<file path="config.mk">
export PLATFORM = asap7
export DESIGN_NAME = uart_autobaud
export DESIGN_NICKNAME = d
export VERILOG_FILES = /design/src/rtl/uart_autobaud.sv
export SDC_FILE = /design/constraint.sdc
export NUM_CORES = 1
export LEC_CHECK = 0
export BUFFER_PORTS_ARGS = -buffer_cell BUFx2_ASAP7_75t_R
export CAP_MARGIN = 15
export CORE_MARGIN = 2.5
export CORE_UTILIZATION = 59
export CORNER = WC
export CTS_BUF_LIST = BUFx16f_ASAP7_75t_R
export CTS_CLUSTER_DIAMETER = 50
export CTS_CLUSTER_SIZE = 8
export DETAILED_ROUTE_END_ITERATION = 6
export GPL_TIMING_DRIVEN = 1
export PLACE_DENSITY = 0.81
export SYNTH_ARGS = -nofsm -noshare
export SYNTH_HDL_FRONTEND = slang
export SYNTH_SLANG_ARGS = --single-unit
</file>
<file path="constraint.sdc">
# times in ps, capacitances in fF
create_clock -name i_clk -period 2800 [get_ports i_clk]
set_input_delay 840 -clock i_clk [delete_from_list [all_inputs] [get_ports i_clk]]
set_output_delay 840 -clock i_clk [all_outputs]
set_load 2 [all_outputs]
</file>
<file path="src/rtl/uart_autobaud.sv">
// Auto-baud controller: measures low-pulse widths of a 0x55 sync pattern on the RX pin,
// locks once enough widths agree and the line idles, then releases the receiver.
module uart_autobaud #(
  parameter logic [15:0] DEFAULT_PRESCALER = 16'd103,
  parameter int unsigned SYNC_MATCHES      = 3,
  parameter int unsigned MIN_WIDTH         = 4,
  parameter int unsigned TOL_SHIFT         = 3,
  parameter int unsigned GUARD_SHIFT       = 5
) (
  input  logic        i_clk,
  input  logic        i_reset,
  input  logic        i_uart_rx,
  input  logic        i_relock,
  output logic [15:0] o_baudrate_prescaler,
  output logic        o_locked,
  output logic        o_rx_reset
);

  localparam logic [15:0] MinW  = 16'(MIN_WIDTH);
  localparam logic [3:0]  SyncN = 4'(SYNC_MATCHES);

  typedef enum logic [2:0] {
    HUNT,
    MEASURE,
    COMPARE,
    SETTLE,
    LOCKED
  } state_t;

  state_t      state_q, state_d;
  logic [2:0]  sync_q, sync_d;
  logic        rx_prev_q, rx_prev_d;
  logic [15:0] width_q, width_d;
  logic [15:0] ref_width_q, ref_width_d;
  logic [3:0]  matches_q, matches_d;
  logic [23:0] settle_q, settle_d;
  logic [15:0] presc_q, presc_d;
  logic        locked_q, locked_d;
  logic        rx_reset_q, rx_reset_d;

  logic        rx_sync;
  logic        rx_fall;
  logic [15:0] diff;
  logic [15:0] tol;
  logic [23:0] guard;

  assign rx_sync = sync_q[2];
  assign rx_fall = rx_prev_q & ~rx_sync;

  assign o_baudrate_prescaler = presc_q;
  assign o_locked             = locked_q;
  assign o_rx_reset           = rx_reset_q;

  always_comb begin
    state_d     = state_q;
    sync_d      = {sync_q[1:0], i_uart_rx};
    rx_prev_d   = rx_sync;
    width_d     = width_q;
    ref_width_d = ref_width_q;
    matches_d   = matches_q;
    settle_d    = settle_q;
    presc_d     = presc_q;
    locked_d    = locked_q;
    rx_reset_d  = rx_reset_q;

    // Larger minus smaller, so the distance never wraps.
    diff  = (width_q > ref_width_q) ? (width_q - ref_width_q) : (ref_width_q - width_q);
    tol   = ref_width_q >> TOL_SHIFT;
    guard = 24'(ref_width_q) << GUARD_SHIFT;

    case (state_q)
      HUNT: begin
        if (rx_fall) begin
          state_d = MEASURE;
          width_d = 16'd1;
        end
      end
      MEASURE: begin
        if (rx_sync) begin
          state_d = COMPARE;
        end else if (width_q != '1) begin
          width_d = width_q + 16'd1;
        end
      end
      COMPARE: begin
        state_d = HUNT;
        if ((width_q < MinW) || (width_q == '1)) begin
          matches_d = '0;
        end else if ((matches_q == '0) || (diff > tol)) begin
          ref_width_d = width_q;
          matches_d   = 4'd1;
        end else begin
          matches_d = matches_q + 4'd1;
        end
        if (matches_d == SyncN) begin
          state_d  = SETTLE;
          settle_d = '0;
        end
      end
      SETTLE: begin
        if (settle_q == guard) begin
          presc_d    = ref_width_q - 16'd1;
          locked_d   = 1'b1;
          rx_reset_d = 1'b0;
          state_d    = LOCKED;
        end else begin
          settle_d = rx_sync ? (settle_q + 24'd1) : '0;
        end
      end
      LOCKED: begin
        state_d = LOCKED;
      end
      default: begin
        state_d = HUNT;
      end
    endcase

    // Relock overrides any state; the prescaler keeps its last locked value.
    if (i_relock) begin
      state_d    = HUNT;
      matches_d  = '0;
      locked_d   = 1'b0;
      rx_reset_d = 1'b1;
    end
  end

  always_ff @(posedge i_clk) begin
    if (i_reset) begin
      state_q     <= HUNT;
      sync_q      <= '1;
      rx_prev_q   <= 1'b1;
      width_q     <= '0;
      ref_width_q <= '0;
      matches_q   <= '0;
      settle_q    <= '0;
      presc_q     <= DEFAULT_PRESCALER;
      locked_q    <= 1'b0;
      rx_reset_q  <= 1'b1;
    end else begin
      state_q     <= state_d;
      sync_q      <= sync_d;
      rx_prev_q   <= rx_prev_d;
      width_q     <= width_d;
      ref_width_q <= ref_width_d;
      matches_q   <= matches_d;
      settle_q    <= settle_d;
      presc_q     <= presc_d;
      locked_q    <= locked_d;
      rx_reset_q  <= rx_reset_d;
    end
  end

endmodule
</file>
==> results.cfg, run 1 <==
[synthesis]
avgSynthCellArea_sq_um = 0.119
synth-seq-cells = 85
synthesis.nets = 948
synth_cell_types = 40
synth_largest_area_cell = DFFHQNx1
synth_seq_area_share_pct = 22.0
synth.area.top_cells = DFFHQNx1, OA211x2, NAND2x1, XNOR2x2, OR3x1
syn-cell-area_sq_um = 112
synth_top_area_share_pct = 22.0
ys.flop_type = DFFHQNx1
ys_warn_count = 1
syn-instance-count = 942
async_flop_share_pct = 0

[floorplan]
die_area_sq_um = 354
fp-row-count = 50
core_sq_um = 185
ios = 22
die_h_um = 18.8
fp.dieW_um = 18.8
start_util_pct = 60.7

[power_and_ir_drop]
total_leakage_power_nw = 1740
p_switching_mw = 0.0157
clkPwrFrac_pct = 48.3
power_per_cell_area_nw_per_um2 = 599
switching_share_pct = 23.2
seqPwrFrac_pct = 42.6
pwr-share-comb_pct = 9.1
ir_drop_v = 0.000394
intPower_mw = 0.0503

[drt]
wirelength_m2_um = 941
detail_route.wl_per_cell_um = 2.35
top_layer = M5
drcViolationCount = 0
dr_total_vias = 8220
wirelength_um = 2320
wl_m4_um = 235
postRouteAntennaNets = 0
first_iter_violations = 258
firstDrtPassIters = 4
wl_m3_um = 1120
via_per_inst = 8.29

[sta]
clock.fmax_mhz = 816
slew_viol_final = 0
fin_setup_tns_ps = 0
rsz0062_at_grt = false
fin_hold_ws_ps = 69.4
period_minus_slack_ps = 1226
clock_skew_ps = 6.31
slew_headroom_pct = 21.8
fin_crit_sh_pct = 43.8
hold_viol_final = 0
final-setup-viol-count = 0
tightest_slew_ps = 250

[cells_and_area]
finalNetCount = 893
layout_commonest_cell = INVx1
final_util_pct = 61.1
diodes = 0
synthToLayoutAreaGrowth_pct = 0.636
multi_input_area_sq_um = 75.3
fillers = 953
seq_area_sq_um = 24.8
mostFrequentLayoutCells = INVx1, DFFHQNx1, NAND2x1
layout-drive-gt1-share_pct = 33.9

[worst_setup_path]
rr_endpoint = state_q[0]
critPathLaunch = width_q[1]
reg2reg_depth = 16
path_max_fanout = 24
crit_required_ps = 2845
arrival_ps = 1271
end_kind = register
crit_type = reg2reg
r2r_slack_ps = 1574
start_kind = register
reg2reg_from = width_q[1]

[clock_tree]
clockRootBuffer = BUFx16f
ctsResizeCount = 0
cts_setup_buffers = 0
worstSkewPairLatency_ps = 68
cts.clk_slew.worst_paths_ps = 18
numCtsBuffers = 9
cts_tree = done
htreeDepth = 3
clock_path_buffers = 2
postCtsHoldBufs = 0
clock-sinks = 85

[run]
maxCapViolations = 0

[min_path]
hp-class = reg2reg
hold_depth = 1
hp-start = sync_q[0]
worstHoldEndpoint = sync_q[1]

[placed_design]
io_buffers = 21
place_congestion = 0.584
post-dp-hpwl_um = 1750

[global_route]
grt.overflow.total = 0
grt_max_degree = 50
grt_first_pass_wirelength_um = 3650
first_global_vias = 7169
grtUsageTotal_pct = 7.89

[outcome]
outcome = completed
==> metrics by stage <==
step | total power, mW | instances | worst slack (ps) | area (sq um)
CTS | 0.0678 | 991 | 1595 | 113
detailed placement | 0.0357 | 976 | 1600 | 109
finish | 0.0677 | 991 | 1574 | 113
global route | 0.0690 | 991 | 1542 | 113
floorplan | 0.0358 | 942 | 1754 | 112
global placement | 0.0357 | 976 | 1609 | 109
==> worst max-delay path, stage by stage, from the launching register on <==
cell	delay, ps
DFFHQNx1	123
INVx1	70
FAx1	93
INVx1	30
AO221x1	59
AND3x1	44
OA21x2	57
OA21x2	70
OA211x2	87
OA211x2	53
OR4x1	52
AO32x1	55
AOI221x1	30
OA31x2	61
BUFx2	99
AND2x2	129
OA211x2	72
==> how the worst max path moves through the flow <==
stage | to | slack, ps
2_1_floorplan | width_q[10] | 1754
3_5_place_dp | state_q[0] | 1600
3_3_place_gp | state_q[0] | 1609
6_report | state_q[0] | 1574
4_1_cts | state_q[0] | 1595
5_1_grt | state_q[0] | 1542
==> flip-flops by register name, indices dropped and copies added, names as in the netlist <==
register / flops
matches_q: 4
rx_prev_q: 1
state_q: 3
settle_q: 24
o_locked: 1
ref_width_q: 16
sync_q: 3
width_q: 16
o_baudrate_prescaler: 16
o_rx_reset: 1
==> layer usage <==
metal	up-vias	track usage [%]
M7	-	0
M6	0	0
M5	0	1.34
M4	34	1.76
M3	506	15.5
M2	4504	19.5
M1	3176	-
==> Yosys cell counts (all sizes together) (16+ instances only) <==
library cell and instances:
INV 97, AND2 40, OR4 34, BUF 93, OR2 27, AND3 23, AO21 52, AOI21 36
NAND2 70, AO211 19, NOR2 35, MAJ 16, OA21 32, DFFHQN 85, XOR2 20, OA211 56
XNOR2 39, OR3 58, OAI21 29
==> logic make-up (layout without fill, tap and decap cells) <==
kind of cell | Yosys count | in the layout | synth area share, %
AO/OA/AOI/OAI | 273 | 273 | 30.5
XOR/XNOR | 59 | 59 | 8.43
adder cells (fa/ha/maj) | 18 | 18 | 2.23
buffers and inverters | 190 | 139 | 11.0
flip-flops | 85 | 85 | 22.0
AND/OR/NAND/NOR | 317 | 317 | 25.8
==> power by group through the flow <==
stage	Sequential, mW	Clock [mW]	Combinational [mW]
floorplan	0.0296	0	0.00622
global placement	0.0297	0	0.00603
detailed placement	0.0297	0	0.00606
CTS	0.0289	0.0328	0.00608
global route	0.0288	0.0339	0.00629
finish	0.0289	0.0327	0.00614
==> final cells by class <==
cell class	count	share of cell area, %
Sequential cell	85	21.9
Timing Repair Buffer	27	1.75
Clock buffer	10	2.83
Multi-Input combinational cell	667	66.5
Inverter	97	3.76
Tap cell	100	2.58
Clock inverter	5	0.631
(Power assumes the default switching activity.)
==> run 2: changes to the inputs <==
- CORE_UTILIZATION: 59 -> 57
- PLACE_DENSITY: 0.81 -> 0.82
- clock period: 2800 -> 1105 ps (I/O delays scaled with it)
==> run 2 against run 1 <==
Against the previous run: sequential cell count stayed put; first-iteration DRC count is 3.9% lower; worst setup slack worse by 1500 ps; clock power grew to 2.9 times the previous value; register-to-register slack worse by 1500 ps; via count is 1.3% higher; critical endpoint is now ref_width_q[7]; largest cell class unchanged.
==> results.cfg, run 2 (synthesized netlist as in run 1, its figures left out) <==
[outcome]
outcome = completed

[worst_setup_path]
start_kind = register
path_max_fanout = 13
arrival_ps = 1091
critPathSlowestCell = DFFHQNx1
crit_top_cell = OA211x2
max_stage_delay_ps = 126
r2r_slack_ps = 59
crit_type = reg2reg
end_kind = register
crit_required_ps = 1151
cp_num_buf_inv = 2
critical_path.top_delay_family = compound AO/OA/AOI/OAI gates
worstPathCellList = NAND2x1 -> FAx1 -> INVx1 -> AO221x1 -> AND3x1 -> OA21x2 -> OA21x2 -> OA211x2 -> OA211x2 -> OR4x1 -> AO32x1 -> AOI221x1 -> OA31x2 -> BUFx2 -> AO211x2 -> OA211x2

[cells_and_area]
synthToLayoutAreaGrowth_pct = 3.02
largest_register = settle_q
diodes = 0
largest_register_ffs = 24
finalNetCount = 918
layout_commonest_cell = INVx1
mostFrequentLayoutCells = INVx1, DFFHQNx1, NAND2x1
final_util_pct = 60.2
layout-drive-gt1-share_pct = 35.8

[drt]
dr_total_vias = 8328
detail_route.wl_per_cell_um = 2.27
postRouteAntennaNets = 0
wirelength_um = 2320
via_per_inst = 8.17
firstDrtPassIters = 4
first_iter_violations = 248
drcViolationCount = 0

[clock_tree]
clockRootBuffer = BUFx16f
cts_tree = done
postCtsHoldBufs = 0
numCtsBuffers = 9
cts_setup_buffers = 0
cts.clk_slew.worst_paths_ps = 21
ctsResizeCount = 0
clock_path_buffers = 2
htreeDepth = 3
worstSkewPairLatency_ps = 71
clock-sinks = 85

[floorplan]
fp-row-count = 51
fp.dieW_um = 19.0
ios = 22
start_util_pct = 58.4
core_sq_um = 193
die_area_sq_um = 363
die_h_um = 19.0

[sta]
fin_hold_ws_ps = 68.7
period_minus_slack_ps = 1046
slew_headroom_pct = 19.7
fin_setup_tns_ps = 0
hold_viol_final = 0
clock_skew_ps = 9.37
slew_viol_final = 0
clock.fmax_mhz = 956
fin_crit_sh_pct = 94.6
final-setup-viol-count = 0
tightest_slew_ps = 257
rsz0062_at_grt = false

[global_route]
grtUsageTotal_pct = 7.51
grt_first_pass_wirelength_um = 3650
first_global_vias = 7318
grt_max_degree = 37
grt.overflow.total = 0

[min_path]
hp-class = reg2reg

[placed_design]
post-dp-hpwl_um = 1770
place_congestion = 0.578
io_buffers = 21

[run]
maxCapViolations = 0

[power_and_ir_drop]
total_leakage_power_nw = 1800
ir_drop_v = 0.000792
power_per_cell_area_nw_per_um2 = 1560
[run 2: cell types whose count changed in the layout (fill, tap and decap cells not counted)]
cell,previous run,this run
BUFx3,1,2
CKINVDCx5p33,0,1
BUFx2,26,50
INVx5,1,0
INVx3,2,1
BUFx16f,10,12
[run 2: final timing paths]
kind / startpoint / endpoint / depth (start not counted)
setup / recovery: width_q[0] / ref_width_q[7] / 16
hold / removal: sync_q[0] / sync_q[1] / 1
setup reg to reg: width_q[0] / ref_width_q[7] / 16
hold reg to reg: sync_q[0] / sync_q[1] / 1
[run 2: metal layers]
metal  vias up  global-route usage [%]  share of wire, %  wire length (um)
M1        3228                       -                 -                 -
M2        4494                    18.1                39               895
M3         564                    15.2                48              1120
M4          40                    1.53                11               266
M5           2                    1.33               1.5                34
M6           0                       0                 0                 0
M7           -                       0                 0                 0
[run 2: through the flow]
stage | power (mW) | setup WS [ps] | instance area (sq um) | cells
2_1_floorplan | 0.0880 | 122 | 112 | 942
3_3_place_gp | 0.0882 | 87.7 | 111 | 1003
3_5_place_dp | 0.0883 | 67.9 | 111 | 1003
4_1_cts | 0.181 | 68.7 | 116 | 1019
5_1_grt | 0.183 | 30.6 | 116 | 1019
6_report | 0.181 | 59.3 | 116 | 1019
[run 2: layout make-up]
class | instances | area (sq um)
multi-input cells | 667 | 75.3
flip-flops and latches | 85 | 24.8
fillers | 994 | 76.7
well taps | 102 | 2.97
repair buffers | 52 | 3.82
clock buffers | 12 | 3.85
clock inverters | 4 | 0.860
inverters | 97 | 4.26
[run 2: power by group]
part | leakage, nW | internal, mW | switching, mW
registers | 221 | 0.0723 | 0.000200
logic | 1490 | 0.00458 | 0.00748
clock network | 92.3 | 0.0601 | 0.0341
total | 1800 | 0.137 | 0.0418
==> run 3: changes to the inputs <==
- CORE_UTILIZATION: 57 -> 55
- PLACE_DENSITY: 0.82 -> 0.8
==> run 3 against run 2 <==
Against the previous run: first-iteration DRC count fell by 7.3%; global-route usage increased by 0.074 points; combinational power hardly changed; sequential cell count unchanged; final area down 0.79%.
==> results.cfg, run 3 (synthesized netlist as in run 1, its figures left out) <==
[global_route]
grt.overflow.total = 0
first_global_vias = 7314
grt_first_pass_wirelength_um = 3700
grt_max_degree = 37
grtUsageTotal_pct = 7.59

[floorplan]
ios = 22
die_area_sq_um = 372
die_h_um = 19.3
fp-row-count = 52
core_sq_um = 200
start_util_pct = 56.2
fp.dieW_um = 19.3

[cells_and_area]
finalNetCount = 913
largest_register = settle_q
synthToLayoutAreaGrowth_pct = 2.20
fillers = 1002
fin_cells = 1016
largest_register_ffs = 24
mostFrequentLayoutCells = INVx1, DFFHQNx1, NAND2x1
post-route-cell-area_sq_um = 115
layout_commonest_cell = INVx1
diodes = 0
layout-drive-gt1-share_pct = 35.4

[clock_tree]
cts.clk_slew.worst_paths_ps = 19
clock-sinks = 85
cts_tree = done
postCtsHoldBufs = 0
cts_setup_buffers = 0
htreeDepth = 3
numCtsBuffers = 9
clock_path_buffers = 2
ctsResizeCount = 0
clockRootBuffer = BUFx16f
worstSkewPairLatency_ps = 69

[worst_setup_path]
end_kind = register
crit_required_ps = 1162
critPathSlowestCell = DFFHQNx1
crit_type = reg2reg
max_stage_delay_ps = 132
reg2reg_depth = 15
worstPathCellList = INVx1 -> FAx1 -> INVx1 -> AOI221x1 -> OR4x1 -> AO21x1 -> AO21x1 -> AND2x2 -> XNOR2x2 -> XNOR2x2 -> AND5x1 -> AND4x1 -> OA31x2 -> AOI21x1 -> OA211x2
path_max_fanout = 16
critical_path.top_delay_family = compound AO/OA/AOI/OAI gates
arrival_ps = 1114
path_depth = 15
cp_num_buf_inv = 2
start_kind = register

[placed_design]
place_congestion = 0.581
place_area_sq_um = 111
placed_cells = 1000
post-dp-hpwl_um = 1780
io_buffers = 21

[drt]
wirelength_um = 2350
detail_route.wl_per_cell_um = 2.31
first_iter_violations = 230
firstDrtPassIters = 4
dr_total_vias = 8194
postRouteAntennaNets = 0
via_per_inst = 8.06
drcViolationCount = 0

[sta]
fin_crit_sh_pct = 95.6
final-setup-viol-count = 0
rsz0062_at_grt = false
hold_viol_final = 0
slew_viol_final = 0
period_minus_slack_ps = 1057
clock_skew_ps = 6.55
slew_headroom_pct = 20.4
fin_setup_tns_ps = 0
clock.fmax_mhz = 946
tightest_slew_ps = 255

[power_and_ir_drop]
total_power_mw = 0.168
ir_drop_v = 0.000858
power_per_cell_area_nw_per_um2 = 1460
total_leakage_power_nw = 1780

[run]
maxCapViolations = 0

[min_path]
hp-class = reg2reg
hold_depth = 1

[outcome]
outcome = completed
## run 3: changes by cell type in the layout (fill, tap and decap cells not counted), sizes merged
| cell | change |
|---|---|
| BUF | -8 |
| INV | +3 |
## run 3: layer usage
layer  wire [um]  up-vias  global-route usage, %
M7             0        -                      0
M6             0        0                      0
M5            30        0                   1.15
M4           295       32                   2.18
M3          1130      522                   15.0
M2           891     4421                   18.4
M1             -     3219                      -
## run 3: path summary, 6_finish.rpt
kind,startpoint,endpoint,slack [ps]
setup / recovery,ref_width_q[1],ref_width_q[3],48
hold / removal,sync_q[1],sync_q[2],65
setup reg to reg,ref_width_q[1],ref_width_q[3],48
hold reg to reg,sync_q[1],sync_q[2],65
## run 3: layout make-up
class,instances,area (sq um),area share (%)
flip-flops and latches,85,24.8,21.6
clock buffers,9,2.89,2.51
repair buffers,47,3.51,3.06
clock inverters,7,1.15,1.00
multi-input cells,667,75.3,65.5
well taps,104,3.03,2.64
inverters,97,4.26,3.70
## run 3: report_power, final
group          switching [mW]  total (mW)  internal (mW)
Clock                  0.0345      0.0817         0.0471
Sequential           0.000201      0.0727         0.0723
Combinational         0.00751      0.0138        0.00486
## run 3: worst reg2reg max path, delay by kind of cell, from the launching register on
kind / cells / stage delay [ps]
and+or+nand+nor: 4 / 231
xor gates and xnor gates: 2 / 86
DFF: 1 / 132
adders and majority gates: 1 / 79
buffers and inverters: 2 / 142
AOI/OAI and AO/OA: 6 / 377
## run 3: per-stage QoR
stage / hold WS [ps] / utilization, % / setup WS (ps)
after floorplan: 67.4 / - / 122
after global placement: 68.9 / 55.4 / 75.9
after detailed placement: 68.3 / 55.4 / 65.8
after CTS: 65.5 / 57.4 / 61.0
after global routing: 65.8 / 57.4 / 19.3
final: 64.8 / 57.4 / 48.2
